===== config.mk =====
export PLATFORM = asap7
export DESIGN_NAME = mu0_control
export DESIGN_NICKNAME = d
export VERILOG_FILES = /design/src/rtl/mu0_control.sv
export SDC_FILE = /design/constraint.sdc
export NUM_CORES = 1
export LEC_CHECK = 0
export BUFFER_PORTS_ARGS = -buffer_cell BUFx3_ASAP7_75t_R
export CAP_MARGIN = 0
export CORE_AREA = 1.5 1.5 5.6 5.8
export CORNER = BC
export DETAILED_ROUTE_END_ITERATION = 12
export DIE_AREA = 0 0 7.1 7.3
export GPL_ROUTABILITY_DRIVEN = 1
export PLACE_DENSITY = 0.59
export SLEW_MARGIN = 5
export SYNTH_ARGS = -nofsm -noshare
export SYNTH_HDL_FRONTEND = slang
export SYNTH_SLANG_ARGS = --single-unit
export TNS_END_PERCENT = 30

===== constraint.sdc =====
# times in ps, capacitances in fF
create_clock -name clk -period 130 [get_ports clk]
set_clock_uncertainty 15 [all_clocks]
set_input_delay 0 -clock clk [delete_from_list [all_inputs] [get_ports clk]]
set_output_delay 0 -clock clk [all_outputs]
set_load 10 [all_outputs]

===== src/rtl/mu0_control.sv =====
// MU0 control unit: three-state FETCH/EXEC/HALT sequencer that drives datapath
// selects, register load enables and memory handshake for the MU0 processor.
module mu0_control (
    input  logic       clk,
    input  logic       rst_n,
    input  logic [3:0] F,
    input  logic       N,
    input  logic       Z,
    input  logic       mem_ready,
    output logic       Addr_sel,
    output logic       X_sel,
    output logic       Y_sel,
    output logic [1:0] ALU_fs,
    output logic       PC_En,
    output logic       IR_En,
    output logic       Acc_En,
    output logic       MEMrq,
    output logic       RnW,
    output logic       Halted
);

    typedef enum logic [1:0] {
        StFetch = 2'd0,
        StExec  = 2'd1,
        StHalt  = 2'd2
    } state_e;

    localparam logic [3:0] OpLda = 4'd0;
    localparam logic [3:0] OpSta = 4'd1;
    localparam logic [3:0] OpAdd = 4'd2;
    localparam logic [3:0] OpSub = 4'd3;
    localparam logic [3:0] OpJmp = 4'd4;
    localparam logic [3:0] OpJge = 4'd5;
    localparam logic [3:0] OpJne = 4'd6;
    localparam logic [3:0] OpStp = 4'd7;

    localparam logic [1:0] FsY    = 2'b00;
    localparam logic [1:0] FsAdd  = 2'b01;
    localparam logic [1:0] FsInc  = 2'b10;
    localparam logic [1:0] FsSub  = 2'b11;

    state_e r_state;
    state_e w_state_next;
    logic   w_mem_op;

    // Opcodes 0..3 touch memory and must wait for mem_ready.
    assign w_mem_op = (F[3:2] == 2'b00);

    // Next-state decode; memory accesses stall until mem_ready.
    always_comb begin
        w_state_next = StFetch;
        unique case (r_state)
            StFetch: w_state_next = mem_ready ? StExec : StFetch;
            StExec: begin
                if (w_mem_op) begin
                    w_state_next = mem_ready ? StFetch : StExec;
                end else if (F == OpStp) begin
                    w_state_next = StHalt;
                end else begin
                    w_state_next = StFetch;
                end
            end
            StHalt:  w_state_next = StHalt;
            default: w_state_next = StFetch;
        endcase
    end

    // State register; reset returns to FETCH asynchronously.
    always_ff @(posedge clk or negedge rst_n) begin
        if (!rst_n) begin
            r_state <= StFetch;
        end else begin
            r_state <= w_state_next;
        end
    end

    // Output decode from state and live inputs; reset overrides everything.
    always_comb begin
        Addr_sel = 1'b0;
        X_sel    = 1'b0;
        Y_sel    = 1'b0;
        ALU_fs   = FsY;
        PC_En    = 1'b0;
        IR_En    = 1'b0;
        Acc_En   = 1'b0;
        MEMrq    = 1'b0;
        RnW      = 1'b0;
        Halted   = 1'b0;
        unique case (r_state)
            StFetch: begin
                // PC+1 computed while the instruction is read.
                MEMrq  = 1'b1;
                RnW    = 1'b1;
                X_sel  = 1'b1;
                ALU_fs = FsInc;
                IR_En  = mem_ready;
                PC_En  = mem_ready;
            end
            StExec: begin
                unique case (F)
                    OpLda: begin
                        Addr_sel = 1'b1;
                        MEMrq    = 1'b1;
                        RnW      = 1'b1;
                        Acc_En   = mem_ready;
                    end
                    OpSta: begin
                        Addr_sel = 1'b1;
                        MEMrq    = 1'b1;
                    end
                    OpAdd, OpSub: begin
                        Addr_sel = 1'b1;
                        MEMrq    = 1'b1;
                        RnW      = 1'b1;
                        ALU_fs   = (F == OpAdd) ? FsAdd : FsSub;
                        Acc_En   = mem_ready;
                    end
                    OpJmp, OpJge, OpJne: begin
                        // Jump target comes from IR via the Y operand.
                        Y_sel = 1'b1;
                        if (F == OpJmp) begin
                            PC_En = 1'b1;
                        end else if (F == OpJge) begin
                            PC_En = ~N;
                        end else begin
                            PC_En = ~Z;
                        end
                    end
                    default: ;
                endcase
            end
            StHalt:  Halted = 1'b1;
            default: ;
        endcase
        if (!rst_n) begin
            Addr_sel = 1'b0;
            X_sel    = 1'b0;
            Y_sel    = 1'b0;
            ALU_fs   = FsY;
            PC_En    = 1'b0;
            IR_En    = 1'b0;
            Acc_En   = 1'b0;
            MEMrq    = 1'b0;
            RnW      = 1'b1;
            Halted   = 1'b0;
        end
    end

endmodule


==> impl_metrics.xml, run 1 <==
<?xml version="1.0" encoding="UTF-8"?>
<metrics>
  <group name="outcome">
    <metric name="status" unit="">finished, violations left</metric>
    <metric name="failed_checks" unit="">negative setup slack</metric>
  </group>
  <group name="layout">
    <metric name="final_core_util" unit="">0.543</metric>
    <metric name="largest_register_ffs" unit="">2</metric>
    <metric name="largestRegisters" unit="">r_state x2</metric>
    <metric name="layout.area.seq" unit="um2">0.758</metric>
    <metric name="regMostFlops" unit="">r_state</metric>
    <metric name="multiInputGateArea" unit="um2">2.62</metric>
    <metric name="post_synthesis_to_final_layout_area_growth" unit="%">141</metric>
    <metric name="share_of_post_route_cells_with_drive_strength_above_1" unit="">0.720</metric>
    <metric name="filler_cell_count" unit="">101</metric>
    <metric name="layoutNonFillerInstCount" unit="">105</metric>
    <metric name="final_net_count" unit="">86</metric>
    <metric name="final_antenna_diode_count" unit="">0</metric>
  </group>
  <group name="routing">
    <metric name="post_drt_via_cell_ratio" unit="">4.44</metric>
    <metric name="dr_wl_m4" unit="um">11</metric>
    <metric name="routed_wl" unit="um">128</metric>
    <metric name="detailed_router_s_first_iteration_violation_count" unit="">7</metric>
    <metric name="first_pass_iters" unit="">2</metric>
    <metric name="detailroute.via_count" unit="">466</metric>
    <metric name="antenna_left" unit="">0</metric>
    <metric name="route.detailed.drc" unit="">0</metric>
    <metric name="detailroute.wirelength.m3" unit="um">57</metric>
    <metric name="wirelength_m2" unit="um">52</metric>
    <metric name="wirelength_per_cell" unit="um">1.22</metric>
  </group>
  <group name="worst_hold_path">
    <metric name="hp-class" unit="">primary input to register</metric>
    <metric name="holdCritStartpoint" unit="">F[3]</metric>
  </group>
  <group name="critical_path">
    <metric name="worst_setup_path_startpoint" unit="">r_state[0]</metric>
    <metric name="critPathArrivalTime" unit="ps">161</metric>
    <metric name="startpoint_type" unit="">register</metric>
    <metric name="endpoint_kind" unit="">output pin</metric>
    <metric name="timing.critical_path.slowest_cell_delay" unit="ps">46</metric>
    <metric name="slowest_stage_cell_on_the_critical_path" unit="">DFFASRHQNx1</metric>
    <metric name="ordered_cell_list_for_the_critical_path" unit="">INVx3, AND4x1, OA211x2, AO32x2, BUFx6f</metric>
    <metric name="critical_path_required" unit="ps">115</metric>
    <metric name="critPathBufInv" unit="">2</metric>
    <metric name="timing_worst_setup_path_type" unit="">register to output pin</metric>
    <metric name="regToRegStartpoint" unit="">r_state[0]</metric>
    <metric name="category_of_cells_accounting_for_the_largest_share_of_critical_path_delay" unit="">compound AO/OA/AOI/OAI gates</metric>
    <metric name="crit_path_max_fanout" unit="">2</metric>
  </group>
  <group name="timing">
    <metric name="max-slew-margin-rel" unit="">0.916</metric>
    <metric name="report.final.slew_viol_count" unit="">0</metric>
    <metric name="final_hold_viol_count" unit="">0</metric>
    <metric name="max_clock_freq" unit="MHz">5670</metric>
    <metric name="setup_viol" unit="">12</metric>
    <metric name="finalCritPeriodShare" unit="">1.36</metric>
    <metric name="timing.final.crit_period" unit="ps">176</metric>
    <metric name="worstMarginPinSlew" unit="ps">26.8</metric>
    <metric name="hold-worst-slack" unit="ps">2.63</metric>
    <metric name="setup_ws" unit="ps">-46.4</metric>
    <metric name="rsz_0062_raised_after_global_routing" unit="">true</metric>
  </group>
  <group name="yosys">
    <metric name="largest_cells_by_area_after_synthesis" unit="">DFFASRHQNx1 (21%), AND4x1 (8.3%), AND3x1 (7.1%)</metric>
    <metric name="postSynthRegisterBits" unit="">2</metric>
    <metric name="synth_area_per_cell" unit="um2">0.105</metric>
    <metric name="post_synth_fa_ha_maj_area_fraction" unit="">0</metric>
    <metric name="synth_comb_area_leader" unit="">simple AND/OR/NAND/NOR gates</metric>
    <metric name="synth.top_cell.area_share" unit="">0.206</metric>
    <metric name="synth_compound_gate_area_share" unit="">0.281</metric>
    <metric name="ys_warn_count" unit="">1</metric>
    <metric name="sequential_area_share_after_synthesis" unit="">0.206</metric>
    <metric name="synth_area" unit="um2">3.69</metric>
    <metric name="yosys.area_share.xor_xnor" unit="">0</metric>
    <metric name="synthesis.instances" unit="">35</metric>
    <metric name="post_synth_num_cell_types" unit="">21</metric>
    <metric name="synth_top_area_cell" unit="">DFFASRHQNx1</metric>
    <metric name="yosys.area_share.simple" unit="">0.348</metric>
  </group>
  <group name="clocking">
    <metric name="cts.sinks" unit="">2</metric>
    <metric name="cts_tree" unit="">done</metric>
    <metric name="numCtsBuffers" unit="">3</metric>
    <metric name="htree_num_levels" unit="">1</metric>
    <metric name="cts-root-to-sink-buffers" unit="">2</metric>
    <metric name="clk_latency" unit="ps">24</metric>
    <metric name="clk_pin_slew" unit="ps">5</metric>
    <metric name="clockRootBuffer" unit="">BUFx2</metric>
  </group>
  <group name="placement">
    <metric name="place_inst" unit="">86</metric>
    <metric name="finalWeightedCongestion" unit="">0.464</metric>
    <metric name="portbufs" unit="">19</metric>
    <metric name="pre_cts_slack" unit="ps">-25.5</metric>
    <metric name="hpwlAfterDp" unit="um">96.1</metric>
  </group>
  <group name="floorplanning">
    <metric name="floorplan.die.height" unit="um">7.30</metric>
    <metric name="boundaryPins" unit="">20</metric>
    <metric name="die_w" unit="um">7.10</metric>
    <metric name="initial_utilization" unit="">0.225</metric>
    <metric name="die_area" unit="um2">51.8</metric>
    <metric name="core-area" unit="um2">16.4</metric>
    <metric name="row_count" unit="">15</metric>
  </group>
  <group name="power_and_ir_drop">
    <metric name="total_leakage_power" unit="nW">6.29</metric>
    <metric name="vdd.ir_drop.worst" unit="mV">4.76</metric>
    <metric name="power" unit="W">0.000184</metric>
    <metric name="p_per_area" unit="nW/um2">20700</metric>
  </group>
  <group name="global_route">
    <metric name="global_route.overflow_total" unit="">0</metric>
    <metric name="grt_pass1_vias" unit="">473</metric>
    <metric name="grt_max_degree" unit="">8</metric>
    <metric name="first_pass_grt_wire_length" unit="um">204</metric>
    <metric name="grtUsageTotal" unit="">0.0303</metric>
  </group>
  <group name="run">
    <metric name="count_of_max_cap_constraint_violations" unit="">0</metric>
  </group>
</metrics>
==> cells by family (layout without fill, tap and decap cells) <==
group                  Yosys count  count (layout)
AOI/OAI and AO/OA                9               9
DFF                              2               2
other                            1               2
and+or+nand+nor                 14              14
buffers and inverters            9              48
==> cell usage in the layout (no fill, tap or decap), drive strengths merged <==
cell type | synthesis | routed
BUF | 2 | 41
INV | 7 | 7
NAND2 | 3 | 3
AND3 | 3 | 3
AND4 | 3 | 3
AO21 | 2 | 2
AO32 | 2 | 2
DFFASRHQN | 2 | 2
TIEHI | 1 | 2
AND2 | 2 | 2
NOR2 | 1 | 1
OR4 | 1 | 1
AOI21 | 1 | 1
OR2 | 1 | 1
OA21 | 1 | 1
OAI21 | 1 | 1
OA211 | 1 | 1
AO33 | 1 | 1
==> worst min-delay path, cell delays in order <==
cell and delay [ps]:
BUFx3 11, INVx1 6, AND4x1 13, AO32x2 21
==> final cells by class <==
cell class / instances / share of cell area
clock buffers: 3 / 0.0245
inverters: 7 / 0.0393
multi-input cells: 23 / 0.295
flip-flops and latches: 2 / 0.0851
well taps: 30 / 0.0982
tie cells: 2 / 0.00982
repair buffers: 38 / 0.448
==> report_power, final <==
part	total [W]	internal (W)	switching [W]
registers	0.0000215	0.0000193	0.00000224
clock network	0.0000418	0.0000301	0.0000118
logic	0.000121	0.0000588	0.0000620
==> worst paths after layout <==
kind / to / slack (ps) / cells past startpoint
worst max register to register: r_state[0] / -13 / 4
worst min-delay path: r_state[1] / 3 / 4
worst max-delay path: PC_En / -46 / 5
min in group asynchronous: r_state[1] / 5 / 5
max in group asynchronous: r_state[0] / 82 / 5
worst min register to register: r_state[1] / 52 / 2
==> synth_stat cells <==
| library cell | n |
|---|---|
| NAND2x1 | 3 |
| BUFx2 | 1 |
| TIEHIx1 | 1 |
| NOR2x1 | 1 |
| OA211x2 | 1 |
| INVx2 | 1 |
| AOI21x1 | 1 |
| AO21x1 | 2 |
| INVx3 | 1 |
| OR4x1 | 1 |
| INVx1 | 5 |
| AND3x1 | 3 |
| AND4x1 | 3 |
| OA21x2 | 1 |
| AO32x2 | 2 |
| OAI21x1 | 1 |
| AND2x2 | 2 |
| DFFASRHQNx1 | 2 |
| BUFx6f | 1 |
| AO33x2 | 1 |
| OR2x2 | 1 |
==> per-layer routing <==
| layer | up-vias | part of all wire | global-route usage |
|---|---|---|---|
| M3 | 26 | 0.45 | 0.0549 |
| M4 | 9 | 0.086 | 0.0122 |
| M5 | 0 | 0.047 | 0.0153 |
| M1 | 201 | - | - |
| M6 | 0 | 0 | 0 |
| M2 | 230 | 0.41 | 0.0658 |
| M7 | - | 0 | 0 |
==> metrics by stage <==
stage          instance area, um2  setup TNS (ps)
6_report                     8.91            -343
5_1_grt                      8.91            -392
4_1_cts                      8.00            -375
3_5_place_dp                 6.43            -118
3_3_place_gp                 6.43            -115
2_1_floorplan                3.92            -174
==> what timing repair did <==
action / in CTS / in global routing
gates resized for setup: 9 / 19
setup buffers: 1 / 1
hold buffers: 14 / 0
endpoints found under the setup margin: 12 / 13
pin swaps: 3 / 5
hold endpoints to repair: 4 / 0
Note: power is estimated with default switching activity, not from simulation.
==> run 2: changes to the inputs <==
Settings changed: BUFFER_PORTS_ARGS -buffer_cell BUFx3_ASAP7_75t_R to default, DONT_BUFFER_PORTS from default to 1, PLACE_DENSITY 0.59 to 0.47.
==> impl_metrics.xml, run 2 (synthesis gave the netlist of run 1 again) <==
<?xml version="1.0" encoding="UTF-8"?>
<metrics>
  <group name="timing">
    <metric name="finalCritPeriodShare" unit="">1.35</metric>
    <metric name="report.final.slew_viol_count" unit="">0</metric>
    <metric name="hold-worst-slack" unit="ps">2.59</metric>
    <metric name="tns" unit="ps">-346</metric>
    <metric name="max-slew-margin-rel" unit="">0.874</metric>
    <metric name="final_hold_viol_count" unit="">0</metric>
    <metric name="max_clock_freq" unit="MHz">5720</metric>
    <metric name="setup_ws" unit="ps">-44.9</metric>
    <metric name="worstMarginPinSlew" unit="ps">40.4</metric>
    <metric name="timing.final.crit_period" unit="ps">175</metric>
    <metric name="rsz_0062_raised_after_global_routing" unit="">true</metric>
    <metric name="setup_viol" unit="">12</metric>
  </group>
  <group name="clocking">
    <metric name="numCtsBuffers" unit="">3</metric>
    <metric name="cts.sinks" unit="">2</metric>
    <metric name="clk_latency" unit="ps">24</metric>
    <metric name="cts-root-to-sink-buffers" unit="">2</metric>
    <metric name="cts_tree" unit="">done</metric>
    <metric name="clockRootBuffer" unit="">BUFx2</metric>
    <metric name="clk_pin_slew" unit="ps">5</metric>
    <metric name="htree_num_levels" unit="">1</metric>
  </group>
  <group name="routing">
    <metric name="detailroute.via_count" unit="">466</metric>
    <metric name="post_drt_via_cell_ratio" unit="">4.66</metric>
    <metric name="routed_wl" unit="um">141</metric>
    <metric name="antenna_left" unit="">0</metric>
    <metric name="wirelength_m2" unit="um">48</metric>
    <metric name="route.detailed.drc" unit="">0</metric>
    <metric name="first_pass_iters" unit="">2</metric>
    <metric name="detailroute.wirelength.m3" unit="um">67</metric>
    <metric name="detailed_router_s_first_iteration_violation_count" unit="">4</metric>
    <metric name="dr_wl_m4" unit="um">17</metric>
    <metric name="wirelength_per_cell" unit="um">1.41</metric>
  </group>
  <group name="floorplanning">
    <metric name="core-area" unit="um2">16.4</metric>
    <metric name="initial_utilization" unit="">0.225</metric>
    <metric name="boundaryPins" unit="">20</metric>
    <metric name="die_w" unit="um">7.10</metric>
    <metric name="floorplan.die.height" unit="um">7.30</metric>
    <metric name="row_count" unit="">15</metric>
    <metric name="die_area" unit="um2">51.8</metric>
  </group>
  <group name="global_route">
    <metric name="grt_max_degree" unit="">8</metric>
    <metric name="grt_pass1_vias" unit="">477</metric>
    <metric name="global_route.overflow_total" unit="">0</metric>
    <metric name="grtUsageTotal" unit="">0.0364</metric>
    <metric name="first_pass_grt_wire_length" unit="um">224</metric>
  </group>
  <group name="layout">
    <metric name="mostFrequentLayoutCells" unit="">BUFx2 (24), BUFx6f (6), BUFx3 (6)</metric>
    <metric name="share_of_post_route_cells_with_drive_strength_above_1" unit="">0.700</metric>
    <metric name="post_synthesis_to_final_layout_area_growth" unit="%">117</metric>
    <metric name="layoutNonFillerInstCount" unit="">100</metric>
    <metric name="final_antenna_diode_count" unit="">0</metric>
    <metric name="regMostFlops" unit="">r_state</metric>
    <metric name="largestRegisters" unit="">r_state x2</metric>
    <metric name="filler_cell_count" unit="">86</metric>
    <metric name="largest_register_ffs" unit="">2</metric>
    <metric name="final_net_count" unit="">81</metric>
    <metric name="commonest_non_fill_non_tap_cell_in_the_layout" unit="">BUFx2</metric>
  </group>
  <group name="placement">
    <metric name="place_inst" unit="">73</metric>
    <metric name="portbufs" unit="">0</metric>
    <metric name="finalWeightedCongestion" unit="">0.547</metric>
    <metric name="hpwlAfterDp" unit="um">96</metric>
  </group>
  <group name="critical_path">
    <metric name="critical_path_required" unit="ps">115</metric>
    <metric name="timing_worst_setup_path_type" unit="">register to output pin</metric>
    <metric name="crit_path_max_fanout" unit="">2</metric>
    <metric name="endpoint_kind" unit="">output pin</metric>
    <metric name="startpoint_type" unit="">register</metric>
    <metric name="critPathArrivalTime" unit="ps">160</metric>
  </group>
  <group name="outcome">
    <metric name="status" unit="">finished, violations left</metric>
    <metric name="failed_checks" unit="">negative setup slack</metric>
  </group>
  <group name="power_and_ir_drop">
    <metric name="vdd.ir_drop.worst" unit="mV">4.19</metric>
    <metric name="total_leakage_power" unit="nW">5.22</metric>
    <metric name="p_per_area" unit="nW/um2">21200</metric>
  </group>
  <group name="run">
    <metric name="count_of_max_cap_constraint_violations" unit="">0</metric>
  </group>
  <group name="worst_hold_path">
    <metric name="hp-class" unit="">primary input to output pin</metric>
  </group>
</metrics>
run 2: worst paths after layout:
check	to	slack [ps]	startpoint	depth (start not counted)
worst max-delay path	PC_En	-45	r_state[0]	4
worst min-delay path	IR_En	3	mem_ready	1
worst max register to register	r_state[0]	-25	r_state[0]	5
worst min register to register	r_state[1]	55	r_state[1]	2
max in group asynchronous	r_state[0]	77	rst_n	6
min in group asynchronous	r_state[1]	11	rst_n	6
run 2: power breakdown:
group	total, W	switching [W]	leakage [nW]	internal [W]
logic	0.000105	0.0000559	4.88	0.0000492
registers	0.0000216	0.00000234	0.216	0.0000193
clock network	0.0000426	0.0000125	0.130	0.0000301
run 2: final cells by class:
class                      instances  area [um2]  area share
timing repair buffer              33        2.93       0.367
multi-input combinational         23        2.76       0.345
tap                               30       0.875       0.109
sequential                         2       0.758      0.0949
inverter                           7       0.365      0.0456
clock buffer                       3       0.219      0.0274
tie                                2      0.0875      0.0109
run 2: metrics by stage:
step | util | area (um2) | setup WS [ps] | power, W
after floorplan | - | 3.92 | -44.3 | 0.0000841
after global placement | 0.333 | 5.47 | -19.1 | 0.0000949
after detailed placement | 0.333 | 5.47 | -19.7 | 0.0000947
after CTS | 0.486 | 7.98 | -43.9 | 0.000169
after global routing | 0.487 | 7.99 | -49.2 | 0.000174
final | 0.487 | 7.99 | -44.9 | 0.000169
run 2: repair_timing:
action | in CTS | in global routing
gates resized for setup | 9 | 1
endpoints found under the setup margin | 12 | 13
pin swaps | 9 | 3
hold endpoints to repair | 4 | 0
setup buffers | 3 | 0
hold buffers | 21 | 0
run 2: per-layer routing:
metal	global-route usage	part of all wire	vias to the layer above
M1	-	-	191
M2	0.0624	0.34	233
M3	0.0738	0.48	31
M4	0.0260	0.12	11
M5	0.0161	0.050	0
M6	0	0	0
M7	0	0	-
run 2: critical path: stages, from the launching register on:
cell	delay, ps
DFFASRHQNx1	46
INVx3	8
AND4x1	23
OA211x2	21
AO32x2	36
==> run 3: changes to the inputs <==
Settings changed: CTS_BUF_LIST from default to BUFx8_ASAP7_75t_R.
==> impl_metrics.xml, run 3 (synthesis gave the netlist of run 1 again) <==
<?xml version="1.0" encoding="UTF-8"?>
<metrics>
  <group name="floorplanning">
    <metric name="die_area" unit="um2">51.8</metric>
    <metric name="initial_utilization" unit="">0.225</metric>
    <metric name="boundaryPins" unit="">20</metric>
    <metric name="die_w" unit="um">7.10</metric>
    <metric name="core-area" unit="um2">16.4</metric>
    <metric name="row_count" unit="">15</metric>
    <metric name="floorplan.die.height" unit="um">7.30</metric>
  </group>
  <group name="placement">
    <metric name="hpwlAfterDp" unit="um">96</metric>
    <metric name="portbufs" unit="">0</metric>
    <metric name="finalWeightedCongestion" unit="">0.547</metric>
  </group>
  <group name="critical_path">
    <metric name="slowest_stage_cell_on_the_critical_path" unit="">DFFASRHQNx1</metric>
    <metric name="critical_path_required" unit="ps">115</metric>
    <metric name="startpoint_type" unit="">register</metric>
    <metric name="critPathArrivalTime" unit="ps">168</metric>
    <metric name="endpoint_kind" unit="">output pin</metric>
    <metric name="crit_path_max_fanout" unit="">2</metric>
    <metric name="ff2ff_setup_slack" unit="ps">-25</metric>
    <metric name="crit-reg2reg-capture" unit="">r_state[0]</metric>
    <metric name="ordered_cell_list_for_the_critical_path" unit="">INVx3, AND4x1, OA211x2, AO32x2</metric>
    <metric name="worst_r2r_path_depth" unit="">5</metric>
    <metric name="regToRegStartpoint" unit="">r_state[0]</metric>
    <metric name="timing.critical_path.slowest_cell_delay" unit="ps">46</metric>
    <metric name="timing_worst_setup_path_type" unit="">register to output pin</metric>
  </group>
  <group name="timing">
    <metric name="timing.final.crit_period" unit="ps">183</metric>
    <metric name="tns" unit="ps">-428</metric>
    <metric name="max-slew-margin-rel" unit="">0.874</metric>
    <metric name="max_clock_freq" unit="MHz">5450</metric>
    <metric name="setup_ws" unit="ps">-53.3</metric>
    <metric name="rsz_0062_raised_after_global_routing" unit="">true</metric>
    <metric name="setup_viol" unit="">12</metric>
    <metric name="hold-worst-slack" unit="ps">2.52</metric>
    <metric name="report.final.slew_viol_count" unit="">0</metric>
    <metric name="finalCritPeriodShare" unit="">1.41</metric>
    <metric name="final_hold_viol_count" unit="">0</metric>
    <metric name="worstMarginPinSlew" unit="ps">40.3</metric>
  </group>
  <group name="routing">
    <metric name="first_pass_iters" unit="">2</metric>
    <metric name="post_drt_via_cell_ratio" unit="">4.61</metric>
    <metric name="top_layer_used" unit="">M5</metric>
    <metric name="detailroute.via_count" unit="">489</metric>
    <metric name="routed_wl" unit="um">146</metric>
    <metric name="wirelength_per_cell" unit="um">1.38</metric>
    <metric name="route.detailed.drc" unit="">0</metric>
    <metric name="detailed_router_s_first_iteration_violation_count" unit="">5</metric>
    <metric name="wirelength_m2" unit="um">44</metric>
    <metric name="detailroute.wirelength.m3" unit="um">73</metric>
    <metric name="dr_wl_m4" unit="um">21</metric>
    <metric name="antenna_left" unit="">0</metric>
  </group>
  <group name="worst_hold_path">
    <metric name="holdCritStartpoint" unit="">mem_ready</metric>
    <metric name="timing.hold.worst_endpoint" unit="">IR_En</metric>
    <metric name="worst_hold_path_depth" unit="">1</metric>
    <metric name="hp-class" unit="">primary input to output pin</metric>
  </group>
  <group name="layout">
    <metric name="post_synthesis_to_final_layout_area_growth" unit="%">139</metric>
    <metric name="largest_register_ffs" unit="">2</metric>
    <metric name="largestRegisters" unit="">r_state x2</metric>
    <metric name="share_of_post_route_cells_with_drive_strength_above_1" unit="">0.724</metric>
    <metric name="final_net_count" unit="">87</metric>
    <metric name="final_antenna_diode_count" unit="">0</metric>
    <metric name="mostFrequentLayoutCells" unit="">BUFx2 (26), BUFx6f (7), BUFx3 (6)</metric>
    <metric name="commonest_non_fill_non_tap_cell_in_the_layout" unit="">BUFx2</metric>
    <metric name="regMostFlops" unit="">r_state</metric>
  </group>
  <group name="power_and_ir_drop">
    <metric name="vdd.ir_drop.worst" unit="mV">7.47</metric>
    <metric name="p_per_area" unit="nW/um2">28400</metric>
    <metric name="power_switching_share" unit="">0.300</metric>
    <metric name="clock_power_share" unit="">0.476</metric>
    <metric name="combinationalPowerShare" unit="">0.437</metric>
    <metric name="total_leakage_power" unit="nW">5.96</metric>
    <metric name="p_int" unit="W">0.000175</metric>
    <metric name="seq_power_share" unit="">0.086</metric>
    <metric name="net-switching-power" unit="W">0.0000750</metric>
  </group>
  <group name="global_route">
    <metric name="grt_max_degree" unit="">8</metric>
    <metric name="grtUsageTotal" unit="">0.0382</metric>
    <metric name="global_route.overflow_total" unit="">0</metric>
    <metric name="grt_pass1_vias" unit="">514</metric>
    <metric name="first_pass_grt_wire_length" unit="um">238</metric>
  </group>
  <group name="clocking">
    <metric name="clockRootBuffer" unit="">BUFx8</metric>
    <metric name="htree_num_levels" unit="">1</metric>
    <metric name="numCtsBuffers" unit="">3</metric>
    <metric name="cts.sinks" unit="">2</metric>
    <metric name="clk_latency" unit="ps">30</metric>
    <metric name="clk_pin_slew" unit="ps">6</metric>
    <metric name="cts_tree" unit="">done</metric>
    <metric name="cts-root-to-sink-buffers" unit="">2</metric>
  </group>
  <group name="run">
    <metric name="count_of_max_cap_constraint_violations" unit="">0</metric>
  </group>
  <group name="outcome">
    <metric name="failed_checks" unit="">negative setup slack</metric>
    <metric name="status" unit="">finished, violations left</metric>
  </group>
</metrics>
[run 3: critical path: cells and delay by family (launching register included)]
kind                   cells  cell delay, ps
buffers and inverters      1               8
AOI/OAI and AO/OA          2              58
DFF                        1              46
and+or+nand+nor            1              23
[run 3: worst max-delay path by stage]
stage          startpoint     to  slack [ps]  depth (start not counted)
2_1_floorplan  r_state[0]  PC_En         -44                          5
3_3_place_gp   r_state[0]  PC_En         -19                          4
3_5_place_dp   r_state[0]  PC_En         -20                          4
4_1_cts        r_state[0]  PC_En         -50                          4
5_1_grt        r_state[0]  PC_En         -57                          4
6_report       r_state[0]  PC_En         -53                          4
[run 3: timing repair]
| action | CTS | global route |
|---|---|---|
| hold buffers | 26 | 0 |
| endpoints found under the setup margin | 12 | 12 |
| gates cloned | 0 | 0 |
| setup buffers | 3 | 1 |
| endpoints found under the hold margin | 4 | 0 |
| pin swaps | 9 | 5 |
| resized for setup | 9 | 3 |
[run 3: layout make-up]
class / instances / area, um2
clock buffers: 3 / 0.525
fillers: 84 / 7.60
inverters: 7 / 0.365
multi-input cells: 23 / 2.76
flip-flops and latches: 2 / 0.758
well taps: 30 / 0.875
tie cells: 2 / 0.0875
repair buffers: 39 / 3.44
[run 3: power groups by stage]
stage | Combinational [W] | Clock [W] | Sequential (W)
final | 0.000109 | 0.000119 | 0.0000216
after global routing | 0.000112 | 0.000122 | 0.0000217
after CTS | 0.000108 | 0.000120 | 0.0000215
after detailed placement | 0.0000730 | 0 | 0.0000217
after global placement | 0.0000732 | 0 | 0.0000217
after floorplan | 0.0000628 | 0 | 0.0000213
[run 3: routing by layer]
layer | global-route usage | up-vias
M1 | - | 203
M4 | 0.0316 | 9
M7 | 0 | -
M3 | 0.0801 | 36
M6 | 0 | 0
M2 | 0.0603 | 241
M5 | 0.0153 | 0
[run 3: through the flow]
step           power [W]  worst slack [ps]  cell area, um2   util  cells
2_1_floorplan  0.0000841             -44.3            3.92      -     36
3_5_place_dp   0.0000947             -19.7            5.47  0.333     73
4_1_cts         0.000249             -50.3            8.65  0.527    105
5_1_grt         0.000256             -56.8            8.81  0.537    106
6_report        0.000250             -53.3            8.81  0.537    106
3_3_place_gp   0.0000949             -19.1            5.47  0.333     73
